## src/rtl/filter_sample_feeder_if.sv

```systemverilog
// rtl/filter_sample_feeder_if.sv - sample/filter handshake bundle for filter_sample_feeder
interface filter_sample_feeder_if #(
    parameter int WIDTH = 32
);
    logic [WIDTH-1:0] in_data;
    logic             in_valid;
    logic             in_ready;
    logic             filt_ready;
    logic [WIDTH-1:0] x;
    logic             start;

    modport master (
        output in_data, in_valid, filt_ready,
        input  in_ready, x, start
    );

    modport slave (
        input  in_data, in_valid, filt_ready,
        output in_ready, x, start
    );
endinterface

```

## src/rtl/filter_sample_feeder.sv

```systemverilog
// rtl/filter_sample_feeder.sv - FIFO-buffered sample issuer for the symmetric FIR filter
module filter_sample_feeder #(
    parameter int WIDTH   = 32,
    parameter int DEPTH   = 16,
    parameter int AW      = 4,
    parameter int TIMEOUT = 8
) (
    input  logic                 clk,
    input  logic                 rst,
    filter_sample_feeder_if.slave bus,
    output logic [AW:0]          count,
    output logic [15:0]          launched,
    output logic                 overflow,
    output logic                 ack_err
);

    localparam int             WD_W    = $clog2(TIMEOUT + 1);
    localparam logic [AW:0]    FULL    = (AW + 1)'(DEPTH);
    localparam logic [WD_W-1:0] WD_LAST = WD_W'(TIMEOUT - 1);

    typedef enum logic [1:0] {IDLE, LAUNCH, WAIT_ACK, WAIT_DONE} state_t;

    state_t           state;
    logic [WIDTH-1:0] mem [DEPTH];
    logic [AW-1:0]    wr_ptr;
    logic [AW-1:0]    rd_ptr;
    logic [WD_W-1:0]  watchdog;
    logic             full;
    logic             push;
    logic             pop;

    assign full        = (count == FULL);
    assign bus.in_ready = ~full;
    assign push        = bus.in_valid & ~full;
    // Pop is tied to the launch decision; a full FIFO still refuses the push in that cycle.
    assign pop         = (state == IDLE) && (count != '0) && bus.filt_ready;

    always_ff @(posedge clk) begin
        if (push) begin
            mem[wr_ptr] <= bus.in_data;
        end
    end

    always_ff @(posedge clk or negedge rst) begin
        if (!rst) begin
            wr_ptr   <= '0;
            rd_ptr   <= '0;
            count    <= '0;
            overflow <= 1'b0;
        end else begin
            if (push) begin
                wr_ptr <= wr_ptr + AW'(1);
            end
            if (pop) begin
                rd_ptr <= rd_ptr + AW'(1);
            end
            case ({push, pop})
                2'b10:   count <= count + (AW + 1)'(1);
                2'b01:   count <= count - (AW + 1)'(1);
                default: count <= count;
            endcase
            if (bus.in_valid && full) begin
                overflow <= 1'b1;
            end
        end
    end

    // x is only written on a launch, so it stays put for the whole start window and beyond.
    always_ff @(posedge clk or negedge rst) begin
        if (!rst) begin
            state     <= IDLE;
            bus.x     <= '0;
            bus.start <= 1'b0;
            launched  <= '0;
            watchdog  <= '0;
            ack_err   <= 1'b0;
        end else begin
            case (state)
                IDLE: begin
                    if (pop) begin
                        bus.x     <= mem[rd_ptr];
                        bus.start <= 1'b1;
                        launched  <= launched + 16'd1;
                        state     <= LAUNCH;
                    end else begin
                        bus.start <= 1'b0;
                    end
                end
                LAUNCH: begin
                    bus.start <= 1'b1;
                    watchdog  <= '0;
                    state     <= WAIT_ACK;
                end
                WAIT_ACK: begin
                    if (!bus.filt_ready) begin
                        bus.start <= 1'b0;
                        state     <= WAIT_DONE;
                    end else if (watchdog == WD_LAST) begin
                        bus.start <= 1'b0;
                        ack_err   <= 1'b1;
                        state     <= IDLE;
                    end else begin
                        watchdog <= watchdog + WD_W'(1);
                    end
                end
                WAIT_DONE: begin
                    if (bus.filt_ready) begin
                        state <= IDLE;
                    end
                end
                default: begin
                    bus.start <= 1'b0;
                    state     <= IDLE;
                end
            endcase
        end
    end

endmodule

```

## src/flat_wrapper.sv

```systemverilog
// flat-port wrapper written by rule: the top's interface ports become plain ports
module filter_sample_feeder_flat 
#(
    parameter int WIDTH   = 32,
    parameter int DEPTH   = 16,
    parameter int AW      = 4,
    parameter int TIMEOUT = 8
)
  (clk, rst, count, launched, overflow, ack_err, bus_in_data, bus_in_valid, bus_filt_ready, bus_in_ready, bus_x, bus_start);
  filter_sample_feeder_if #(.WIDTH(WIDTH)) bus_i ();
  input  logic clk;
  input  logic rst;
  output logic [AW:0] count;
  output logic [15:0] launched;
  output logic overflow;
  output logic ack_err;
  input wire logic [$bits(bus_i.in_data)-1:0] bus_in_data;
  input wire logic [$bits(bus_i.in_valid)-1:0] bus_in_valid;
  input wire logic [$bits(bus_i.filt_ready)-1:0] bus_filt_ready;
  output wire logic [$bits(bus_i.in_ready)-1:0] bus_in_ready;
  output wire logic [$bits(bus_i.x)-1:0] bus_x;
  output wire logic [$bits(bus_i.start)-1:0] bus_start;
  assign bus_i.in_data = bus_in_data;
  assign bus_i.in_valid = bus_in_valid;
  assign bus_i.filt_ready = bus_filt_ready;
  assign bus_in_ready = bus_i.in_ready;
  assign bus_x = bus_i.x;
  assign bus_start = bus_i.start;
  filter_sample_feeder #(.WIDTH(WIDTH), .DEPTH(DEPTH), .AW(AW), .TIMEOUT(TIMEOUT)) u_core (.clk(clk), .rst(rst), .bus(bus_i), .count(count), .launched(launched), .overflow(overflow), .ack_err(ack_err));
endmodule
```

## config.mk

```make
export PLATFORM = ihp-sg13g2
export DESIGN_NAME = filter_sample_feeder_flat
export DESIGN_NICKNAME = d
export VERILOG_FILES = /design/src/rtl/filter_sample_feeder_if.sv /design/src/rtl/filter_sample_feeder.sv /design/src/flat_wrapper.sv
export SDC_FILE = /design/constraint.sdc
export NUM_CORES = 1
export LEC_CHECK = 0
export ABC_AREA = 1
export BUFFER_PORTS_ARGS = -buffer_cell sg13g2_buf_2
export CAP_MARGIN = 20
export CELL_PAD_IN_SITES_DETAIL_PLACEMENT = 1
export CELL_PAD_IN_SITES_GLOBAL_PLACEMENT = 1
export CORE_MARGIN = 22
export CORE_UTILIZATION = 45
export CTS_CLUSTER_SIZE = 7
export DETAILED_ROUTE_END_ITERATION = 7
export MAX_ROUTING_LAYER = Metal4
export PLACE_DENSITY = 0.83
export SYNTH_ARGS = -nofsm -noshare
export SYNTH_HDL_FRONTEND = slang
export SYNTH_SLANG_ARGS = --single-unit
```

## constraint.sdc

```tcl
create_clock -name clk -period 1.2 [get_ports clk]
set_input_delay 0.12 -clock clk [delete_from_list [all_inputs] [get_ports clk]]
set_output_delay 0.12 -clock clk [all_outputs]
set_load 0.02 [all_outputs]
```

[After elaboration in Yosys (flattened, before gate mapping)]
Memories as Yosys holds them, arrays and structs flattened. A register that Yosys moved wholly into a read port is not among the register bits.
Index checks and enable logic that the tools add are counted.
Cells by class
  add/subtract/negate cells: 6
  muxes and demuxes: 15
  reduce and logical (&&, ||, !) cells: 14
  bitwise operators: 2
  equality and inequality tests: 12
Operators by type and width (number)
  $add 16x1->16 const B: 1
  $add 4x1->4 const B: 3
  $pmux 5 s2: 1
  $reduce_and 3->1: 3
  $mux 2: 4
  $mux 4: 2
  $pmux 2 s4: 1
  $pmux 4 s2: 1
  $eq 2x2->1 const B: 3
  $ne 2x2->1 const B: 3
  $add 5x1->5 const B: 1
  $eq 5x5->1 const B: 1
  $mux 1: 5
  $reduce_bool 5->1: 1
  $sub 5x1->5 const B: 1
  $eq 2x1->1 const B: 2
  $eq 4x3->1 const B: 1
  $reduce_and 2->1: 2
  $reduce_bool 2->1: 2
  $logic_and 1x1->1: 3
  $ne 3x2->1 const B: 1
  $pmux 1 s3: 1
  $reduce_bool 3->1: 1
  $logic_not 2->1: 1
  4 further kinds: 4
Word-level totals
  bits in registers: 38
  memory bits (writable): 512
  input bits: 36
  output and inout bits: 57
  memories kept: 1
Memory list
  u_core.mem: depth 16, bits a word 32, rd ports 1, clocked after memory_dff 1, wr ports 1, RTL line filter_sample_feeder.sv:24  | logic [WIDTH-1:0] mem [DEPTH];

[Logic depth before layout (Yosys ltp)]
Gate-level depths: netlist of the first run.
  depth after elaboration: 5
  mapped depth: 13
  depth with buffers taken out: 10

[Worst setup path before layout of the first run]
Ideal clock, no wire load.
  kind: register -> register
  start point: reg u_core.count[2]
  end point: reg u_core.count[3]
  required time: 1.074 ns
  path slack: -0.172 ns
  stages on the path, launching flop included: 13
  library setup time: 0.126 ns
  arrival: 1.246 ns
  cells stage by stage: dfrbpq_1 -> buf_4 -> nor4_2 -> nand2_2 -> nand2_1 -> buf_8 -> nand2_1 -> buf_4 -> nand2_1 -> a21oi_1 -> nor3_1 -> nor2b_1 -> xnor2_1
Between the ends
  longest elaborated chain between the ends: 5
RTL lines
  start: declaration: RTL line filter_sample_feeder.sv:11  | output logic [AW:0] count,
  start signal: assignment: RTL line filter_sample_feeder.sv:58  | 2'b10: count <= count + (AW + 1)'(1);
  start signal: assignment: RTL line filter_sample_feeder.sv:59  | 2'b01: count <= count - (AW + 1)'(1);
  start signal: assignment: RTL line filter_sample_feeder.sv:60  | default: count <= count;
  $eq 5x5->1 *: RTL line filter_sample_feeder.sv:32  | assign full = (count == FULL);
  $not 1->1 *
  via bus_in_ready: RTL line flat_wrapper.sv:20  | output wire logic [$bits(bus_i.in_ready)-1:0] bus_in_ready;
  $and 1x1->1 *: RTL line filter_sample_feeder.sv:34  | assign push = bus.in_valid & ~full;
  $eq 2x1->1 or $eq 2x2->1 (tied branches): RTL line filter_sample_feeder.sv:57  | case ({push, pop})
  $pmux 5 s2 or $reduce_bool 2->1 (tied branches)
The timed path passes the listed nets; every way through them passes the cells marked *.
A chain may end at the register's enable or synchronous reset.

[Final worst setup path of the first run]
  start point: reg u_core.count[3]
  end point: mem u_core.mem[9][13]
Between the ends
  longest elaborated chain between the ends: 5
RTL lines
  $eq 5x5->1: RTL line filter_sample_feeder.sv:32
  $not 1->1: RTL line filter_sample_feeder.sv:34
  $and 1x1->1: RTL line filter_sample_feeder.sv:34
  $mux 1: RTL line filter_sample_feeder.sv:39  | if (push) begin
  $mux 1 (implied by the code): RTL line filter_sample_feeder.sv:40  | mem[wr_ptr] <= bus.in_data;
  end: declaration: RTL line filter_sample_feeder.sv:24
No other way between the ends.

==> results of run 1 <==
-- registers in the layout, indices dropped and copies added (netlist names) --
register / count
u_core.ack_err: 1
u_core.bus.start: 1
u_core.bus.x: 32
u_core.count: 5
u_core.launched: 16
u_core.mem: 512
u_core.overflow: 1
u_core.rd_ptr: 4
u_core.state: 2
u_core.watchdog: 4
u_core.wr_ptr: 4
-- synth_stat cells (27+ instances only) --
| library cell | count | area [um^2] |
|---|---|---|
| nand2_1 | 627 | 4551 |
| dfrbpq_1 | 582 | 28510 |
| o21ai_1 | 575 | 5216 |
| nand3_1 | 252 | 2286 |
| nand2b_1 | 202 | 1833 |
| buf_2 | 131 | 1188 |
| a21oi_1 | 128 | 1161 |
| buf_1 | 104 | 754.8 |
| inv_1 | 75 | 408.2 |
| nor2_1 | 50 | 362.9 |
| a22oi_1 | 34 | 368.9 |
| a21o_1 | 29 | 368.3 |
| a221oi_1 | 27 | 391.9 |
-- metal layers --
metal | share of wire [%] | vias to the layer above
Metal4 | 16 | 0
Metal2 | 49 | 15325
Metal3 | 35 | 3075
Metal5 | 0 | -
Metal1 | - | 12095
-- path summary, 6_finish.rpt --
| path | depth (start not counted) | slack (ns) | startpoint | end |
|---|---|---|---|---|
| max in group asynchronous | 4 | 0.50 | rst | u_core.launched[2] |
| worst max-delay path | 10 | -0.52 | u_core.count[3] | u_core.mem[9][13] |
| worst min register to register | 1 | 0.28 | u_core.watchdog[3] | u_core.watchdog[3] |
| worst min-delay path | 3 | 0.04 | bus_in_data[11] | u_core.mem[13][11] |
| worst max register to register | 10 | -0.52 | u_core.count[3] | u_core.mem[9][13] |
| min in group asynchronous | 1 | 0.07 | rst | u_core.bus.x[27] |
-- metrics by stage --
step	instances	total power (W)	cell area, um^2	utilization [%]
after global placement	3767	0.06416	59600	55.85
after floorplan	3417	0.05568	56730	-
final	4084	0.09708	72480	67.91
after CTS	3974	0.08953	68860	64.51
after detailed placement	3768	0.06569	59610	55.85
after global routing	4084	0.09948	72480	67.91
-- layout make-up --
type | count | area, um^2 | share of cell area [%]
timing repair buffer | 805 | 15440 | 21.30
tie | 512 | 3716 | 5.127
clock buffer | 122 | 5229 | 7.215
inverter | 77 | 451.8 | 0.6234
sequential | 582 | 28530 | 39.37
multi-input combinational | 1985 | 19100 | 26.36
clock inverter | 1 | 5.443 | 0.007510
-- critical path, cell delays in order, from the launching register on --
cell and delay (ns):
dfrbpq_2 0.21, nor4_2 0.08, nand2_2 0.05, nand2_2 0.13
buf_1 0.12, nor3_2 0.17, buf_8 0.14, nand2_2 0.14
buf_8 0.18, buf_16 0.10, o21ai_1 0.22
-- kinds of logic (layout without fill, tap and decap cells) --
family	after synthesis	after routing	share of synthesized area, %
compound gates	793	793	15.44
xor+xnor	25	25	0.7466
buf+inv	338	1005	5.708
flops	582	582	58.66
other cells	1	512	0.01493
simple gates	1167	1167	19.43
-- timing repair --
| item | CTS | global route |
|---|---|---|
| setup endpoints to repair | 572 | 581 |
| gates resized for setup | 289 | 263 |
| endpoints found under the hold margin | 23 | 0 |
| hold buffers | 17 | 0 |
| setup buffers | 68 | 127 |
| pin swaps | 37 | 26 |
-- report_power, final --
part	internal, W	switching (W)	total, W
Sequential	0.0380	0.00502	0.0430
Combinational	0.0142	0.0185	0.0327
Clock	0.0139	0.00748	0.0213
==> impl_metrics.yaml, run 1 <==
run_status:
  status: "finished with violations"
  violations: "max-fanout violations, negative setup slack"
floorplan:
  die_w_um: 372.7
  rows: 86
  core-area_um2: 106700
  io_pins: 93
  tap-cell-count: 0
  dieHeight_um: 372.7
  start_util_pct: 45.54
  die_area_um2: 138900
detailed_routing:
  avgRoutedWirePerCell_um: 49.55
  wl_metal3_um: 70840
  via_per_inst: 7.467
  firstDrtPassIters: 5
  wl_metal2_um: 99020
  ant_nets: 0
  vias: 30495
  wl_metal4_um: 32520
  wl_um: 202400
  drt_first_iter_violations: 3604
  drc: 0
clock_network:
  path_clk_slew_ns: 0.03
  clkLatencyLatePin_ns: 0.36
  max-clock-path-buffers: 3
  cts_root_buffer: "buf_16"
  cts.sinks: 582
  numCtsBuffers: 101
  ctsHtreeMaxLevel: 4
  cts_tree: "built"
grt:
  grt_pass1_vias: 27744
  grt_pass1_wl_um: 246200
  metal2_usage_pct: 42.35
  grtUsagemetal3_pct: 20.27
  grt_max_degree: 17
  grtUsagemetal4_pct: 2.959
  antenna_found_initial: 0
  grt_busiest_layer: "Metal2"
  grt_use_total_pct: 21.73
  gr-total-overflow: 0
sta:
  grt_setup_unrepaired: "true"
  postLayoutSetupSlackWorst_ns: -0.5200
  final.period_utilization_pct: 143.3
  hold_violations: 0
  worst_slew_pin_slew_ns: 0.4157
  fmax_mhz: 581.4
  fin_crit_ns: 1.720
  slew_headroom_pct: 83.42
  setup_violations: 581
  whs_ns: 0.03854
  finClkSkew_ns: 0.01116
  fin_tns_setup_ns: -175.97
  slew_violations: 0
  fanout_violations: 1
finish:
  final_cell_mix: "o21ai_1 (575), dfrbpq_1 (571), tiehi (512)"
  area_delta_synth_final_pct: 49.10
  final_common_cell: "o21ai_1"
  num-nets-final: 4100
  diodes: 0
  fill_cells: 6158
  drive_gt1_share_pct: 28.67
place:
  dpl.hpwl_um: 94610
  dp_slack_ns: -0.2680
  gp_congestion: 0.5921
  portBuffers: 92
setup_path:
  critical_path_class: "register to register"
  start_kind: "register"
  cp_max_fo: 8
  worstPathRequired_ns: 1.38
  arrival_ns: 1.90
  endpoint_kind: "register"
logic_synthesis:
  ys_warn_count: 1
  synth_area_per_cell_um2: 16.73
  netlist_instances: 2906
  syn_area_um2: 48610
  synth_flop_cell: "dfrbpq_1"
  ys_ff_latch: 582
  synthDistinctLibCells: 29
  ys_seq_area_share_pct: 58.66
worst_hold_path:
  hold_path.class: "primary input to register"
run:
  drv_cap: 0
power:
  cellPowerDensity_nw_per_um2: 1339
  leakage_nw: 2355
  peakVddDrop_mv: 40.57
Power figures use the tool's default switching activity.
==> run 2, diff against run 1 <==
CORE_UTILIZATION = 53   (was 45)
PLACE_DENSITY = 0.92   (was 0.83)
clock period = 2.1 ns   (was 1.2 ns; I/O delays follow)
==> impl_metrics.yaml, run 2 (synthesized netlist as in run 1, its figures left out) <==
clock_network:
  max-clock-path-buffers: 3
  numCtsBuffers: 101
  cts_tree: "built"
  cts.sinks: 582
  clkLatencyLatePin_ns: 0.35
  cts_root_buffer: "buf_16"
  path_clk_slew_ns: 0.03
  ctsHtreeMaxLevel: 4
finish:
  multi_input_area_um2: 17310
  final_cell_mix: "nand2_1 (627), dfrbpq_1 (582), o21ai_1 (575)"
  diodes: 0
  regArea_um2: 28510
  num-nets-final: 3799
  max_flop_register: "u_core.mem"
  final_util_pct: 65.74
  drive_gt1_share_pct: 8.000
  largest_reg_flops: 512
  final_common_cell: "nand2_1"
  fill_cells: 5621
  area_delta_synth_final_pct: 22.14
  reg_top3: "u_core.mem (512), u_core.bus.x (32), u_core.launched (16)"
grt:
  gr-total-overflow: 0
  grt_pass1_vias: 25958
  antenna_found_initial: 0
  grt_pass1_wl_um: 209600
  grt_use_total_pct: 20.59
  grt_max_degree: 17
sta:
  fmax_mhz: 508.1
  grt_setup_unrepaired: "false"
  fin_crit_ns: 1.968
  slew_violations: 0
  setup_violations: 0
  whs_ns: 0.05605
  final.period_utilization_pct: 93.72
  fanout_violations: 1
  fin_tns_setup_ns: 0
  finClkSkew_ns: 0.009313
  hold_violations: 0
  worst_slew_pin_slew_ns: 0.4232
  slew_headroom_pct: 83.12
floorplan:
  tap-cell-count: 0
  rows: 79
  io_pins: 93
  start_util_pct: 53.83
  dieHeight_um: 346.8
  die_area_um2: 120300
  core-area_um2: 90300
  die_w_um: 346.8
power:
  cellPowerDensity_nw_per_um2: 797.7
  peakVddDrop_mv: 14.64
  p_total_w: 0.04736
  leakage_nw: 1913
detailed_routing:
  avgRoutedWirePerCell_um: 37.26
  firstDrtPassIters: 5
  ant_nets: 0
  vias: 25872
  via_per_inst: 6.854
  wl_um: 140700
  drc: 0
  drt_first_iter_violations: 2321
place:
  dpl.hpwl_um: 89490
  portBuffers: 92
  gp_congestion: 0.6217
setup_path:
  critPathBufInv: 3
  crit_chain: "nor4_2, nand2_2, nand2_1, nor3_2, nand2_1, buf_1, buf_1, buf_1, nand2_1, o21ai_1"
  crit_family: "simple AND/OR/NAND/NOR gates"
  cp_max_fo: 8
  worstPathRequired_ns: 2.31
  max_stage_delay_ns: 0.26
  critical_path_class: "register to register"
  arrival_ns: 2.17
  critPathSlowestCell: "buf_1"
  start_kind: "register"
  endpoint_kind: "register"
run_status:
  violations: "max-fanout violations"
  status: "finished with violations"
run:
  drv_cap: 0
worst_hold_path:
  hold_path.class: "primary input to register"
==> run 2: changes by cell type in the layout (fill, tap and decap cells not counted), moves of 5 or more <==
cell           before  now
a21oi_1           115  128
a21oi_2            13    0
buf_1             253  331
buf_16            268  114
buf_2             170  147
buf_4              34   13
buf_8             185   12
dfrbpq_1          571  582
dfrbpq_2           11    0
dlygate4sd3_1      17    1
nand2_1           166  627
nand2_2           467    6
nor2_1             45   50
nor2_2              6    1
==> run 2: where the power goes <==
group / internal [W] / switching (W)
registers: 0.0217 / 0.00211
clock network: 0.00787 / 0.00387
logic: 0.00410 / 0.00773
==> run 2: layout make-up <==
class	count	share of cell area, %
Inverter	77	0.7182
Clock buffer	114	8.710
Multi-Input combinational cell	1985	29.16
Tie cell	512	6.259
Timing Repair Buffer	504	7.115
Clock inverter	1	0.009168
Sequential cell	582	48.02
==> run 2: routing by layer <==
layer   vias to the layer above  wire, um  GRT usage (%)
Metal5                        -         0              -
Metal3                     1703     55250          20.73
Metal2                    12724     71900          39.25
Metal4                        0     13520          1.761
Metal1                    11445         -              -
==> run 2: worst register-to-register path: stages, from the launching register on <==
cell	delay, ns
dfrbpq_1	0.25
nor4_2	0.23
nand2_2	0.10
nand2_1	0.18
nor3_2	0.11
nand2_1	0.10
buf_1	0.21
buf_1	0.22
buf_1	0.26
nand2_1	0.10
o21ai_1	0.07
==> run 2: final timing paths <==
| kind | from | slack (ns) | endpoint | cells past startpoint |
|---|---|---|---|---|
| setup / recovery | u_core.count[0] | 0.13 | u_core.mem[1][15] | 10 |
| min in group asynchronous | rst | 0.17 | u_core.bus.x[9] | 1 |
| hold / removal | bus_in_data[17] | 0.06 | u_core.mem[12][17] | 3 |
| max in group asynchronous | rst | 1.25 | u_core.bus.x[31] | 3 |
| setup reg to reg | u_core.count[0] | 0.13 | u_core.mem[1][15] | 10 |
| hold reg to reg | u_core.overflow | 0.28 | u_core.overflow | 1 |
==> run 2: what timing repair did <==
item | CTS | global route
gates cloned | 0 | 0
setup buffers | 3 | 0
setup endpoints to repair | 1 | 1
hold endpoints to repair | 0 | 1
resized for setup | 0 | 1
hold buffers | 0 | 1
==> run 2: through the flow <==
stage | instance area [um^2] | worst slack (ns) | cells
after detailed placement | 54130 | 0.06417 | 3656
after floorplan | 52320 | 0.7285 | 3417
after CTS | 59350 | 0.1292 | 3774
after global placement | 54130 | 0.2113 | 3656
final | 59370 | 0.1318 | 3775
after global routing | 59370 | 0.01074 | 3775
==> run 3, diff against run 2 <==
RECOVER_POWER = 100   (was default)
==> impl_metrics.yaml, run 3 (synthesized netlist as in run 1, its figures left out) <==
setup_path:
  endpoint_kind: "register"
  start_kind: "register"
  max_stage_delay_ns: 0.42
  crit_family: "simple AND/OR/NAND/NOR gates"
  worstPathRequired_ns: 2.31
  cp_max_fo: 8
  critPathBufInv: 2
  critical_path_class: "register to register"
  arrival_ns: 2.22
  critPathSlowestCell: "nand2_1"
  crit_chain: "nor4_2, nand2_2, nand2_1, nor3_2, nand2_1, buf_1, buf_1, o21ai_1"
finish:
  fin_area_um2: 59050
  fill_cells: 5680
  reg_top3: "u_core.mem (512), u_core.bus.x (32), u_core.launched (16)"
  final_cell_mix: "nand2_1 (628), dfrbpq_1 (582), o21ai_1 (575)"
  max_flop_register: "u_core.mem"
  diodes: 0
  area_delta_synth_final_pct: 21.48
  drive_gt1_share_pct: 5.457
  num-nets-final: 3799
  largest_reg_flops: 512
  final_common_cell: "nand2_1"
detailed_routing:
  drc: 0
  wl_metal4_um: 12990
  wl_metal2_um: 72580
  wl_metal3_um: 55240
  drt_first_iter_violations: 2332
  avgRoutedWirePerCell_um: 37.30
  vias: 25841
  firstDrtPassIters: 5
  via_per_inst: 6.845
  ant_nets: 0
  wl_um: 140800
clock_network:
  cts_root_buffer: "buf_16"
  clkLatencyLatePin_ns: 0.35
  cts.sinks: 582
  numCtsBuffers: 101
  cts_tree: "built"
  ctsHtreeMaxLevel: 4
  path_clk_slew_ns: 0.03
  max-clock-path-buffers: 3
floorplan:
  dieHeight_um: 346.8
  die_area_um2: 120300
  tap-cell-count: 0
  rows: 79
  die_w_um: 346.8
  core-area_um2: 90300
  start_util_pct: 53.83
  io_pins: 93
power:
  peakVddDrop_mv: 14.72
  leakage_nw: 1917
  p_total_w: 0.04721
  cellPowerDensity_nw_per_um2: 799.5
run_status:
  status: "finished with violations"
  violations: "max-fanout violations"
sta:
  slew_violations: 0
  grt_setup_unrepaired: "false"
  finClkSkew_ns: 0.008486
  final.period_utilization_pct: 95.85
  postLayoutSetupSlackWorst_ns: 0.08714
  worst_slew_pin_slew_ns: 0.4303
  fmax_mhz: 496.8
  hold_violations: 0
  fanout_violations: 1
  fin_crit_ns: 2.013
  slew_headroom_pct: 82.84
  fin_tns_setup_ns: 0
  setup_violations: 0
grt:
  grt_max_degree: 17
  grt_pass1_wl_um: 209600
  grt_use_total_pct: 20.59
  gr-total-overflow: 0
  antenna_found_initial: 0
  grt_pass1_vias: 25958
place:
  gp_congestion: 0.6217
  dp_slack_ns: 0.06417
  dpl.hpwl_um: 89490
  portBuffers: 92
  dpl_cell_area_um2: 54130
worst_hold_path:
  hold_path.class: "primary input to register"
run:
  drv_cap: 0
[run 3: cell count changes in the layout (fill, tap and decap cells not counted), moves of 7 or more]
cell / change
buf_2: -80
buf_1: +94
buf_4: -7
buf_8: -7
[run 3: worst paths after layout]
path	slack, ns	to	cells past startpoint	startpoint
min in group asynchronous	0.32	u_core.bus.x[9]	1	rst
min	0.06	u_core.mem[12][17]	3	bus_in_data[17]
min reg2reg	0.28	u_core.overflow	1	u_core.overflow
max reg2reg	0.09	u_core.mem[2][21]	8	u_core.count[0]
max	0.09	u_core.mem[2][21]	8	u_core.count[0]
max in group asynchronous	0.98	u_core.bus.x[31]	3	rst
[run 3: layout make-up]
type	count	area [um^2]	area share [%]
clock buffers	114	5171	8.757
clock inverters	1	5.443	0.009218
inverters	77	420.9	0.7129
multi-input cells	1985	17310	29.32
flip-flops and latches	582	28510	48.28
tie cells	512	3716	6.293
repair buffers	504	3914	6.628
[run 3: power breakdown]
part,total [W],internal [W],switching [W]
combinational,0.0117,0.00396,0.00774
clock,0.0117,0.00787,0.00385
sequential,0.0238,0.0217,0.00210
[run 3: stage by stage]
step | instances | hold slack [ns] | utilization, %
final | 3775 | 0.05690 | 65.39
after CTS | 3774 | 0.0006994 | 65.72
after global routing | 3775 | 0.02986 | 65.39
after detailed placement | 3656 | 0.2748 | 59.94
after global placement | 3656 | 0.2652 | 59.94
after floorplan | 3417 | 0.2567 | -
[run 3: worst min-delay path: cells and delay by family]
| family | cells | cell delay (ns) |
|---|---|---|
| AOI/OAI and AO/OA | 1 | 0.06 |
| buffers and inverters | 2 | 0.10 |
[run 3: layer usage]
layer / vias up / part of all wire (%) / GRT usage, %
Metal1: 11450 / - / -
Metal2: 12745 / 52 / 39.25
Metal5: - / 0 / -
Metal3: 1646 / 39 / 20.73
Metal4: 0 / 9.2 / 1.761
[run 3: what timing repair did]
action	in CTS	in global routing
hold buffers	0	1
gates resized for setup	0	1
endpoints found under the hold margin	0	1
endpoints found under the setup margin	1	1
setup buffers	3	0
